$ cat src/rtl/alu_stage.sv
// alu_stage: execute-stage ALU. Single-cycle arithmetic, logic and compare ops,
// plus an iterative shifter that stalls upstream while it steps.

package alu_stage_pkg;

    typedef enum logic [3:0] {
        NO_OP = 4'd0,
        ADD   = 4'd1,
        SUB   = 4'd2,
        XOR   = 4'd3,
        OR    = 4'd4,
        AND   = 4'd5,
        LT    = 4'd6,
        LTU   = 4'd7,
        EQ    = 4'd8,
        NEQ   = 4'd9,
        GE    = 4'd10,
        GEU   = 4'd11,
        SLL   = 4'd12,
        SRL   = 4'd13,
        SRA   = 4'd14
    } op_t;

endpackage

module alu_stage
    import alu_stage_pkg::*;
#(
    parameter int unsigned SHIFT_STEP = 1
) (
    input  logic        clk,
    input  logic        rst_n,
    input  logic        in_noop,
    input  op_t         in_op,
    input  logic [31:0] in_src1,
    input  logic [31:0] in_src2,
    input  logic        in_flush,
    output logic        out_stall,
    output logic        out_noop,
    output logic [31:0] out_result,
    output logic        out_cond
);

    localparam int unsigned DW = 32;
    localparam int unsigned RW = 6;
    localparam logic [RW-1:0] STEP = RW'(SHIFT_STEP);

    typedef enum logic {IDLE, SHIFT} state_t;

    state_t        state, state_d;
    logic [DW-1:0] sh_val, sh_val_d;
    logic [RW-1:0] rem, rem_d;
    op_t           sh_op, sh_op_d;
    logic          noop_d;
    logic [DW-1:0] result_d;
    logic          cond_d;

    logic [4:0]    shamt;
    logic          is_shift;
    logic [DW-1:0] alu_res;
    logic          alu_cond;
    logic [RW-1:0] step;
    logic [DW-1:0] shifted;

    assign shamt    = in_src2[4:0];
    assign is_shift = (in_op == SLL) || (in_op == SRL) || (in_op == SRA);

    // Single-cycle result and condition for the presented op
    always_comb begin
        alu_res  = '0;
        alu_cond = 1'b0;
        case (in_op)
            ADD: alu_res = in_src1 + in_src2;
            SUB: alu_res = in_src1 - in_src2;
            XOR: alu_res = in_src1 ^ in_src2;
            OR:  alu_res = in_src1 | in_src2;
            AND: alu_res = in_src1 & in_src2;
            LT: begin
                alu_cond = $signed(in_src1) < $signed(in_src2);
                alu_res  = DW'(alu_cond);
            end
            LTU: begin
                alu_cond = in_src1 < in_src2;
                alu_res  = DW'(alu_cond);
            end
            EQ:  alu_cond = in_src1 == in_src2;
            NEQ: alu_cond = in_src1 != in_src2;
            GE:  alu_cond = $signed(in_src1) >= $signed(in_src2);
            GEU: alu_cond = in_src1 >= in_src2;
            SLL, SRL, SRA: alu_res = in_src1;  // only reached with shamt == 0
            default: begin
                alu_res  = '0;
                alu_cond = 1'b0;
            end
        endcase
    end

    // One shifter iteration: move by min(rem, SHIFT_STEP)
    always_comb begin
        step    = (rem < STEP) ? rem : STEP;
        shifted = sh_val;
        case (sh_op)
            SLL:     shifted = sh_val << step;
            SRL:     shifted = sh_val >> step;
            SRA:     shifted = DW'($signed(sh_val) >>> step);
            default: shifted = sh_val;
        endcase
    end

    // Next-state, stall and registered-output decisions
    always_comb begin
        state_d   = state;
        sh_val_d  = sh_val;
        rem_d     = rem;
        sh_op_d   = sh_op;
        noop_d    = out_noop;
        result_d  = out_result;
        cond_d    = out_cond;
        out_stall = 1'b0;

        if (!rst_n) begin
            out_stall = 1'b0;
        end else if (in_flush) begin
            state_d  = IDLE;
            rem_d    = '0;
            noop_d   = 1'b1;
            result_d = '0;
            cond_d   = 1'b0;
        end else begin
            case (state)
                IDLE: begin
                    if (in_noop || (in_op == NO_OP)) begin
                        noop_d   = 1'b1;
                        result_d = '0;
                        cond_d   = 1'b0;
                    end else if (is_shift && (shamt != 5'd0)) begin
                        out_stall = 1'b1;
                        sh_val_d  = in_src1;
                        rem_d     = RW'(shamt);
                        sh_op_d   = in_op;
                        noop_d    = 1'b1;
                        state_d   = SHIFT;
                    end else begin
                        noop_d   = 1'b0;
                        result_d = alu_res;
                        cond_d   = alu_cond;
                    end
                end
                SHIFT: begin
                    sh_val_d = shifted;
                    rem_d    = rem - step;
                    if (rem > STEP) begin
                        out_stall = 1'b1;
                        noop_d    = 1'b1;
                    end else begin
                        noop_d   = 1'b0;
                        result_d = shifted;
                        cond_d   = 1'b0;
                        state_d  = IDLE;
                    end
                end
                default: state_d = IDLE;
            endcase
        end
    end

    // State and output registers with synchronous reset
    always_ff @(posedge clk) begin
        if (!rst_n) begin
            state      <= IDLE;
            sh_val     <= '0;
            rem        <= '0;
            sh_op      <= NO_OP;
            out_noop   <= 1'b1;
            out_result <= '0;
            out_cond   <= 1'b0;
        end else begin
            state      <= state_d;
            sh_val     <= sh_val_d;
            rem        <= rem_d;
            sh_op      <= sh_op_d;
            out_noop   <= noop_d;
            out_result <= result_d;
            out_cond   <= cond_d;
        end
    end

endmodule

$ cat config.mk
export PLATFORM = ihp-sg13g2
export DESIGN_NAME = alu_stage
export DESIGN_NICKNAME = d
export VERILOG_FILES = /design/src/rtl/alu_stage.sv
export SDC_FILE = /design/constraint.sdc
export NUM_CORES = 1
export LEC_CHECK = 0
export BUFFER_PORTS_ARGS = -buffer_cell sg13g2_buf_2
export CAP_MARGIN = 20
export CORE_MARGIN = 22
export CORE_UTILIZATION = 25
export DETAILED_ROUTE_END_ITERATION = 12
export PLACE_DENSITY = 0.45
export SETUP_SLACK_MARGIN = 0.5
export SYNTH_ARGS = -nofsm -noshare
export SYNTH_HDL_FRONTEND = slang
export SYNTH_SLANG_ARGS = --single-unit
$ cat constraint.sdc
create_clock -name clk -period 2.9 [get_ports clk]
set_input_delay 0.435 -clock clk [delete_from_list [all_inputs] [get_ports clk]]
set_output_delay 0.435 -clock clk [all_outputs]
set_load 0.05 [all_outputs]
==> impl_metrics.json, run 1 <==
{
  "postRouteAntennaNets": 0,
  "ys.flop_type": "dfrbpq_1",
  "place.detailed.hpwl_um": 50200,
  "violations": "max-fanout violations",
  "fanout_violations": 1,
  "tightest_slew_ns": 0.558,
  "start_util_pct": 25.2,
  "fin_skew_ns": 0.00691,
  "die_y_um": 311,
  "yosys.area.top_type": "dfrbpq_1",
  "htreeDepth": 4,
  "max_slew_margin_pct": 77.8,
  "grt_overflow": 0,
  "drtPass1Iterations": 4,
  "p_leak_nw": 3190,
  "finalSetupViolations": 0,
  "drv_cap": 0,
  "drtIter0Drc": 826,
  "synth_warnings": 1,
  "core-area_mm2": 0.0705,
  "synthTopCellsByArea": "dfrbpq_1 (21%), o21ai_1 (12%), a21oi_1 (8.3%)",
  "rows": 70,
  "syn_avg_cell_area_um2": 11.4,
  "cellPowerDensity_mw_per_mm2": 180,
  "dieArea_mm2": 0.0965,
  "cts_made_buffers": 17,
  "irDropWorstVdd_v": 0.00522,
  "fp.dieW_um": 311,
  "clockRootBuffer": "buf_8",
  "worst-endpoint-required_ns": 3.07,
  "worstSetupPathType": "in2reg",
  "max_freq_mhz": 433,
  "clk_pin_slew_worst_paths_ns": 0.03,
  "min_to": "rem[5]",
  "cp_slowest_cell": "o21ai_1",
  "vias": 12100,
  "routed_wirelength_um": 60400,
  "syn_to_final_growth_pct": 13.7,
  "worstPathArrival_ns": 2.48,
  "antenna_cells": 0,
  "min_from": "rem[5]",
  "netlist.area_leader.share_pct": 21.2,
  "synth_area_mm2": 0.0178,
  "crit_path_max_fanout": 7,
  "clock-sinks": 77,
  "yosys.cell_types.count": 36,
  "clk_latency_ns": 0.31,
  "ys_seq_area_share_pct": 21.2,
  "hold-path-cell-count": 2,
  "r2r_cells": 12,
  "start_kind": "input pin",
  "cts_tree": "built",
  "cp_slowest_stage_delay_ns": 0.24,
  "rsz0062_at_grt": "yes",
  "first_global_vias": 11700,
  "slew_violations": 0,
  "hold_buffers": 0,
  "antenna_found_initial": 0,
  "nets": 1860,
  "wl_per_cell_um": 33.8,
  "vias_per_cell": 6.77,
  "r2r-end": "out_result[8]",
  "syn-instance-count": 1553,
  "cts_buffer_depth": 2,
  "cp_top_family": "simple AND/OR/NAND/NOR gates",
  "hp-class": "reg2reg",
  "postLayoutCoreUtil_pct": 28.7,
  "drc_errors": 0,
  "routabilityCongestion": 0.511,
  "period_share_pct": 79.7,
  "cp-end-kind": "flop",
  "hold_violations": 0,
  "r2r_start": "rem[2]",
  "ys_ff_latch": 77,
  "pin_count": 107,
  "grt_max_degree": 17,
  "n_tap_cell": 0,
  "cp_num_buf_inv": 5,
  "fin_crit_ns": 2.31,
  "outcome": "complete, but fails checks",
  "port_buffers": 106,
  "tns_ns": 0,
  "ff2ff_setup_slack_ns": 0.68,
  "drive_gt1_share_pct": 9.22,
  "track_usage_pct": 7.98,
  "cp_cell_sequence": "buf_2, buf_1, buf_1, xnor2_1, or4_1, or4_1, nand4_1, buf_4, a221oi_1, or4_1, buf_1, xnor2_1, a21o_1, o21ai_1, a21oi_1",
  "grt_pass1_wl_um": 87600
}
## power breakdown
part	internal (mW)	switching, mW
combinational	0.327	0.592
sequential	1.48	0.0180
clock	0.829	0.388
## Yosys cell counts (all sizes together) (25+ instances only)
| master | count |
|---|---|
| a21o | 25 |
| buf | 176 |
| nand2b | 44 |
| inv | 77 |
| a22oi | 57 |
| and2 | 35 |
| nor2 | 119 |
| a21oi | 163 |
| nor2b | 35 |
| nand3 | 72 |
| a221oi | 75 |
| nand2 | 133 |
| nor3 | 40 |
| o21ai | 241 |
| xor2 | 34 |
| dfrbpq | 77 |
| xnor2 | 37 |
## registers in the layout, indices dropped and copies added, names as in the netlist
name	count
out_noop	1
sh_op	4
state	1
out_result	32
rem	6
sh_val	32
out_cond	1
## tightest hold or removal path: cells and delay by family, from the launching register on
family / cells / cell delay [ns]
AO/OA/AOI/OAI: 1 / 0.03
flip-flops: 1 / 0.18
AND/OR/NAND/NOR: 1 / 0.04
## worst max-delay path by stage
stage / from / slack (ns) / depth (start not counted) / end
after CTS: in_src1[21] / 0.50 / 12 / out_result[0]
final: in_src2[6] / 0.59 / 15 / out_result[12]
after floorplan: in_src2[0] / 0.55 / 16 / out_result[31]
after detailed placement: in_src2[0] / 0.06 / 12 / out_result[0]
after global routing: rem[3] / 0.50 / 11 / out_result[15]
after global placement: in_src2[0] / 0.1 / 12 / out_result[0]
## cells in the final DEF (no fill, tap or decap), drive strengths merged, types with 21 or more instances in the layout
master  count
a21o       25
o21ai     241
buf       333
nand3      72
or2        23
nand4      21
nand2     133
xor2       34
nor2      119
nor3       40
nand2b     44
dfrbpq     77
a21oi     163
inv        80
nor2b      35
tiehi      77
and2       35
xnor2      37
a221oi     75
a22oi      57
## through the flow
| step | power (mW) | worst slack [ns] | cell area [um2] | hold slack [ns] | std cells |
|---|---|---|---|---|---|
| after global routing | 3.80 | 0.497 | 20200 | 0.304 | 1789 |
| after detailed placement | 2.39 | 0.0636 | 19000 | 0.274 | 1733 |
| final | 3.64 | 0.588 | 20200 | 0.284 | 1789 |
| after floorplan | 2.14 | 0.552 | 18300 | 0.253 | 1629 |
| after global placement | 2.38 | 0.0966 | 19000 | 0.270 | 1733 |
| after CTS | 3.62 | 0.502 | 19800 | 0.282 | 1755 |
## layout make-up
class,count,area (um2)
sequential,77,3770
tie,77,559
inverter,77,423
fill,5048,50300
timing repair buffer,316,2630
clock buffer,17,749
multi-input combinational,1222,12100
clock inverter,3,16.3
## layer usage
layer   up-vias  routed length, um  global-route usage (%)
Metal1     5936                  -                       -
Metal5        -                  5                       0
Metal2     5747              29500                    19.1
Metal4        4               2970                   0.247
Metal3      433              27900                    13.2
## cells by family (layout without fill, tap and decap cells)
logic type	after synthesis	after routing	share of synthesized area (%)
compound gates	561	561	32.1
xor+xnor	71	71	5.80
buf+inv	253	413	11.0
flops	77	77	21.2
mux	13	13	1.33
other cells	1	77	0.0409
simple gates	577	577	28.5
## repair_timing
item	CTS	global route
gates resized for setup	0	11
setup endpoints to repair	6	22
setup buffers	2	34
cloned	0	0
pin swaps	2	20
No activity file was read; power rests on OpenSTA's default activity.
==> run 2: changes to the inputs <==
--- a/config.mk
+++ b/config.mk
@@ -10,7 +10,7 @@
 export CORE_MARGIN = 22
 export CORE_UTILIZATION = 25
 export DETAILED_ROUTE_END_ITERATION = 12
-export PLACE_DENSITY = 0.45
+export PLACE_DENSITY = 0.47
 export SETUP_SLACK_MARGIN = 0.5
 export SYNTH_ARGS = -nofsm -noshare
 export SYNTH_HDL_FRONTEND = slang
==> constraint.sdc (replaced) <==
create_clock -name clk -period 2.1 [get_ports clk]
set_input_delay 0.315 -clock clk [delete_from_list [all_inputs] [get_ports clk]]
set_output_delay 0.315 -clock clk [all_outputs]
set_load 0.05 [all_outputs]
==> impl_metrics.json, run 2 (synthesis results as in run 1) <==
{
  "hold-path-cell-count": 3,
  "pin_count": 107,
  "die_y_um": 311,
  "drtIter0Drc": 840,
  "fin_crit_ns": 2.02,
  "postRouteAntennaNets": 0,
  "grt_pass1_wl_um": 93800,
  "nets": 2201,
  "p_leak_nw": 2980,
  "finalSetupViolations": 0,
  "cpMostUsedCell": "a221oi_1",
  "cp_cell_sequence": "buf_16, nor2b_2, o21ai_1, a221oi_1, buf_2, a221oi_1, buf_2, a21o_2, a221oi_1, a221oi_1, a21o_1, a221oi_1, nand3_1, a221oi_1",
  "tightest_slew_ns": 0.398,
  "cp_slowest_stage_delay_ns": 0.20,
  "drv_cap": 0,
  "finalNonFillerCells": 2130,
  "dpl-instance-area_mm2": 0.0216,
  "cp_top_family": "compound AO/OA/AOI/OAI gates",
  "r2r-end": "out_result[22]",
  "slew_violations": 0,
  "cp-end-kind": "flop",
  "stdcell_area_mm2": 0.0244,
  "hold_violations": 0,
  "crit_path_max_fanout": 5,
  "power_mw": 5.33,
  "drtPass1Iterations": 5,
  "core-area_mm2": 0.0705,
  "syn_to_final_growth_pct": 37.5,
  "fillers": 4895,
  "max_freq_mhz": 495,
  "vias": 13400,
  "wl_per_cell_um": 30.3,
  "rows": 70,
  "final_common_cell": "buf_1",
  "port_buffers": 106,
  "cp_slowest_cell": "a221oi_1",
  "clk_pin_slew_worst_paths_ns": 0.03,
  "min_from": "rst_n",
  "period_share_pct": 96.2,
  "irDropWorstVdd_v": 0.0112,
  "reg_top3": "out_result: 32 flops, sh_val: 32 flops, rem: 6 flops",
  "worstSetupPathType": "in2reg",
  "dp.cells": 2030,
  "fp.dieW_um": 311,
  "place.detailed.hpwl_um": 53300,
  "n_tap_cell": 0,
  "dieArea_mm2": 0.0965,
  "cts_made_buffers": 17,
  "worstPathArrival_ns": 2.19,
  "routabilityCongestion": 0.520,
  "outcome": "complete, but fails checks",
  "cp_num_buf_inv": 3,
  "start_util_pct": 25.2,
  "clk_latency_ns": 0.31,
  "grt_max_degree": 17,
  "r2r_start": "rem[2]",
  "cts_buffer_depth": 2,
  "clockRootBuffer": "buf_8",
  "rsz0062_at_grt": "yes",
  "drive_gt1_share_pct": 18.2,
  "first_global_vias": 12800,
  "hold_buffers": 0,
  "vias_per_cell": 6.28,
  "routed_wirelength_um": 64600,
  "clock-sinks": 77,
  "fanout_violations": 1,
  "grt_overflow": 0,
  "hp-class": "in2reg",
  "track_usage_pct": 8.46,
  "worst-endpoint-required_ns": 2.27,
  "drc_errors": 0,
  "htreeDepth": 4,
  "fin_skew_ns": 0.00737,
  "start_kind": "input pin",
  "max_slew_margin_pct": 84.1,
  "ff2ff_setup_slack_ns": 0.28,
  "cellPowerDensity_mw_per_mm2": 218,
  "antenna_cells": 0,
  "antenna_found_initial": 0,
  "cts_tree": "built",
  "final_cell_mix": "buf_1 (386), o21ai_1 (241), buf_2 (196)",
  "r2r_cells": 13,
  "violations": "max-fanout violations",
  "min_to": "sh_val[26]"
}
-- run 2: cell types whose count changed in the layout (fill, tap and decap cells not counted), moves of 7 or more --
| cell | change |
|---|---|
| a21oi_1 | -48 |
| a21oi_2 | +48 |
| buf_1 | +203 |
| buf_16 | +9 |
| buf_2 | +73 |
| buf_4 | +9 |
| buf_8 | +47 |
| nand2_1 | -10 |
| nand2_2 | +10 |
| nor2_1 | -7 |
| nor2_2 | +7 |
-- run 2: metrics by stage --
step | hold slack (ns) | worst slack, ns | util (%) | setup TNS [ns]
floorplan | 0.253 | -0.127 | - | -0.620
global placement | 0.270 | -0.323 | 30.6 | -5.90
detailed placement | 0.274 | -0.315 | 30.6 | -6.25
CTS | 0.233 | 0.127 | 33.5 | 0
global route | 0.255 | -0.0394 | 34.6 | -0.168
finish | 0.258 | 0.0788 | 34.6 | 0
-- run 2: layout make-up --
class | instances | area, um2 | share of cell area [%]
clock buffer | 17 | 749 | 3.07
inverter | 77 | 423 | 1.73
sequential | 77 | 3780 | 15.5
multi-input combinational | 1222 | 12500 | 51.1
tie | 77 | 559 | 2.29
timing repair buffer | 657 | 6410 | 26.3
clock inverter | 3 | 16.3 | 0.0669
-- run 2: what timing repair did --
action,CTS,global route
setup endpoints to repair,66,64
hold endpoints to repair,0,0
pin swaps,107,85
setup buffers,52,28
resized for setup,120,95
gates cloned,0,0
-- run 2: worst max-delay path by stage --
stage,cells past startpoint,slack (ns),startpoint,endpoint
after floorplan,16,-0.13,in_src2[0],out_result[31]
after global placement,16,-0.32,in_src2[0],out_result[28]
after detailed placement,14,-0.32,in_src2[0],out_result[27]
after CTS,17,0.13,in_src2[0],out_result[23]
after global routing,17,-0.04,in_src2[0],out_result[23]
final,14,0.08,in_src2[0],out_result[0]
-- run 2: metal layers --
metal   wire length, um  track usage (%)  vias to the layer above
Metal3            29500             14.1                      551
Metal4             3690            0.392                       10
Metal1                -                -                     6627
Metal2            31300             20.0                     6184
Metal5              111                0                        -
-- run 2: report_power, final --
part / switching, mW / internal (mW) / total, mW
Sequential: 0.0278 / 2.04 / 2.07
Combinational: 0.904 / 0.664 / 1.57
Clock: 0.538 / 1.14 / 1.69
Total: 1.47 / 3.85 / 5.33
-- run 2: worst register-to-register path, stage delays in order (launching register included) --
cell and delay (ns):
dfrbpq_2 0.18, nor4_2 0.14, nor2b_2 0.14, nor2b_2 0.18
buf_1 0.11, nand2b_1 0.08, a21o_2 0.14, buf_1 0.10
nand2b_1 0.05, a22oi_1 0.09, nand2b_1 0.17, nand4_1 0.15
o21ai_1 0.12, o21ai_1 0.05
==> run 3: changes to the inputs <==
--- a/config.mk
+++ b/config.mk
@@ -5,12 +5,12 @@
 export SDC_FILE = /design/constraint.sdc
 export NUM_CORES = 1
 export LEC_CHECK = 0
-export BUFFER_PORTS_ARGS = -buffer_cell sg13g2_buf_2
 export CAP_MARGIN = 20
 export CORE_MARGIN = 22
 export CORE_UTILIZATION = 25
 export DETAILED_ROUTE_END_ITERATION = 12
-export PLACE_DENSITY = 0.47
+export DONT_BUFFER_PORTS = 1
+export PLACE_DENSITY = 0.45
 export SETUP_SLACK_MARGIN = 0.5
 export SYNTH_ARGS = -nofsm -noshare
 export SYNTH_HDL_FRONTEND = slang
==> impl_metrics.json, run 3 (synthesis results as in run 1) <==
{
  "vias_per_cell": 6.73,
  "drtIter0Drc": 979,
  "track_usage_pct": 8.34,
  "cts_tree": "built",
  "switchingPower_mw": 1.28,
  "min_to": "sh_val[27]",
  "r2r_cells": 12,
  "drv_cap": 0,
  "vias": 12200,
  "dpl-instance-area_mm2": 0.0189,
  "period_share_pct": 94.1,
  "antenna_cells": 0,
  "fillers": 5006,
  "rows": 70,
  "internal_power_mw": 3.69,
  "port_buffers": 0,
  "pin_count": 107,
  "min_from": "rst_n",
  "die_y_um": 311,
  "clk_pin_slew_worst_paths_ns": 0.03,
  "multiInputGateArea_mm2": 0.0124,
  "drtPass1Iterations": 5,
  "wl_per_cell_um": 35.0,
  "place.detailed.hpwl_um": 50400,
  "dp.cells": 1703,
  "regArea_mm2": 0.00378,
  "irDropWorstVdd_v": 0.00719,
  "antenna_found_initial": 0,
  "clk_latency_ns": 0.31,
  "drive_gt1_share_pct": 11.7,
  "start_kind": "input pin",
  "worstSetupPathType": "in2reg",
  "first_global_vias": 11800,
  "clock-sinks": 77,
  "ff2ff_setup_slack_ns": 0.33,
  "htreeDepth": 4,
  "syn_to_final_growth_pct": 18.0,
  "worst-endpoint-required_ns": 2.28,
  "postRouteAntennaNets": 0,
  "critPathLaunch": "in_src2[0]",
  "worstPathArrival_ns": 2.15,
  "fanout_violations": 1,
  "finalSetupViolations": 0,
  "cp-end-kind": "flop",
  "n_tap_cell": 0,
  "p_leak_nw": 3150,
  "violations": "max-fanout violations",
  "cts_buffer_depth": 2,
  "core-area_mm2": 0.0705,
  "clockRootBuffer": "buf_8",
  "reg_top3": "out_result: 32 flops, sh_val: 32 flops, rem: 6 flops",
  "pwr-share-seq_pct": 42.5,
  "grt_max_degree": 39,
  "fin_skew_ns": 0.00771,
  "hold-path-cell-count": 2,
  "start_util_pct": 25.2,
  "crit_path_max_fanout": 9,
  "routed_wirelength_um": 63200,
  "cts_made_buffers": 17,
  "finalNonFillerCells": 1808,
  "slew_violations": 0,
  "hp-class": "in2reg",
  "switching_share_pct": 25.7,
  "final_common_cell": "o21ai_1",
  "r2r-end": "out_result[0]",
  "grt_pass1_wl_um": 90600,
  "r2r_start": "rem[5]",
  "hold_buffers": 0,
  "hold_violations": 0,
  "routabilityCongestion": 0.494,
  "final_cell_mix": "o21ai_1 (241), buf_1 (234), a21oi_1 (127)",
  "p_clk_share_pct": 34.2,
  "max_freq_mhz": 506,
  "fp.dieW_um": 311,
  "rsz0062_at_grt": "yes",
  "tightest_slew_ns": 0.427,
  "p_comb_share_pct": 23.4,
  "dieArea_mm2": 0.0965,
  "max_slew_margin_pct": 83.0,
  "grt_overflow": 0,
  "stdcell_area_mm2": 0.0210,
  "outcome": "complete, but fails checks",
  "nets": 1879,
  "fin_crit_ns": 1.98,
  "cellPowerDensity_mw_per_mm2": 237,
  "drc_errors": 0
}
[run 3: metal layers]
metal / up-vias / routed length, um / global-route usage, %
Metal1: 5977 / - / -
Metal2: 5757 / 30900 / 19.9
Metal3: 434 / 29100 / 14.0
Metal4: 6 / 3080 / 0.0793
Metal5: - / 84 / 0
[run 3: how the worst max path moves through the flow]
stage,cells past startpoint,slack [ns],to
floorplan,16,-0.13,out_result[31]
global placement,12,-0.24,out_result[0]
detailed placement,13,-0.24,out_result[13]
CTS,13,0.18,out_result[13]
global route,15,0.0003,out_result[31]
finish,16,0.12,out_result[13]
[run 3: worst max-delay path, stage by stage]
cell and delay (ns):
nor2b_2 0.08, a221oi_1 0.13, a221oi_1 0.10, buf_2 0.11
a221oi_1 0.14, buf_2 0.12, buf_2 0.08, buf_8 0.07
buf_8 0.07, nand4_1 0.15, nand4_1 0.09, nand3b_1 0.11
buf_2 0.11, xor2_1 0.10, a221oi_1 0.27, o21ai_1 0.11
[run 3: power groups by stage]
| stage | Combinational (mW) | Sequential [mW] | Clock (mW) |
|---|---|---|---|
| after floorplan | 0.862 | 2.11 | 0 |
| after global placement | 1.04 | 2.13 | 0 |
| after detailed placement | 1.04 | 2.13 | 0 |
| after CTS | 1.10 | 2.11 | 1.72 |
| after global routing | 1.27 | 2.11 | 1.78 |
| final | 1.16 | 2.11 | 1.70 |
[run 3: area by class of cell]
type                       instances  share of cell area, %
clock inverter                     3                 0.0779
multi-input combinational       1222                   59.4
inverter                          77                   2.02
clock buffer                      17                   3.57
sequential                        77                   18.0
tie                               77                   2.67
timing repair buffer             335                   14.2
[run 3: repair_timing]
action                     CTS  global route
cloned                       0             0
resized for setup           67            72
setup buffers               59            26
pin swaps                   84            71
setup endpoints to repair   63            65
[run 3: metrics by stage]
stage | hold slack, ns | total power [mW] | setup WS, ns | util, % | TNS [ns]
4_1_cts | 0.0924 | 4.93 | 0.182 | 28.9 | 0
2_1_floorplan | 0.253 | 2.97 | -0.127 | - | -0.620
3_3_place_gp | 0.272 | 3.17 | -0.244 | 26.8 | -3.47
5_1_grt | 0.101 | 5.17 | 0.000310 | 29.7 | 0
6_report | 0.102 | 4.97 | 0.123 | 29.7 | 0
3_5_place_dp | 0.277 | 3.17 | -0.238 | 26.8 | -3.49
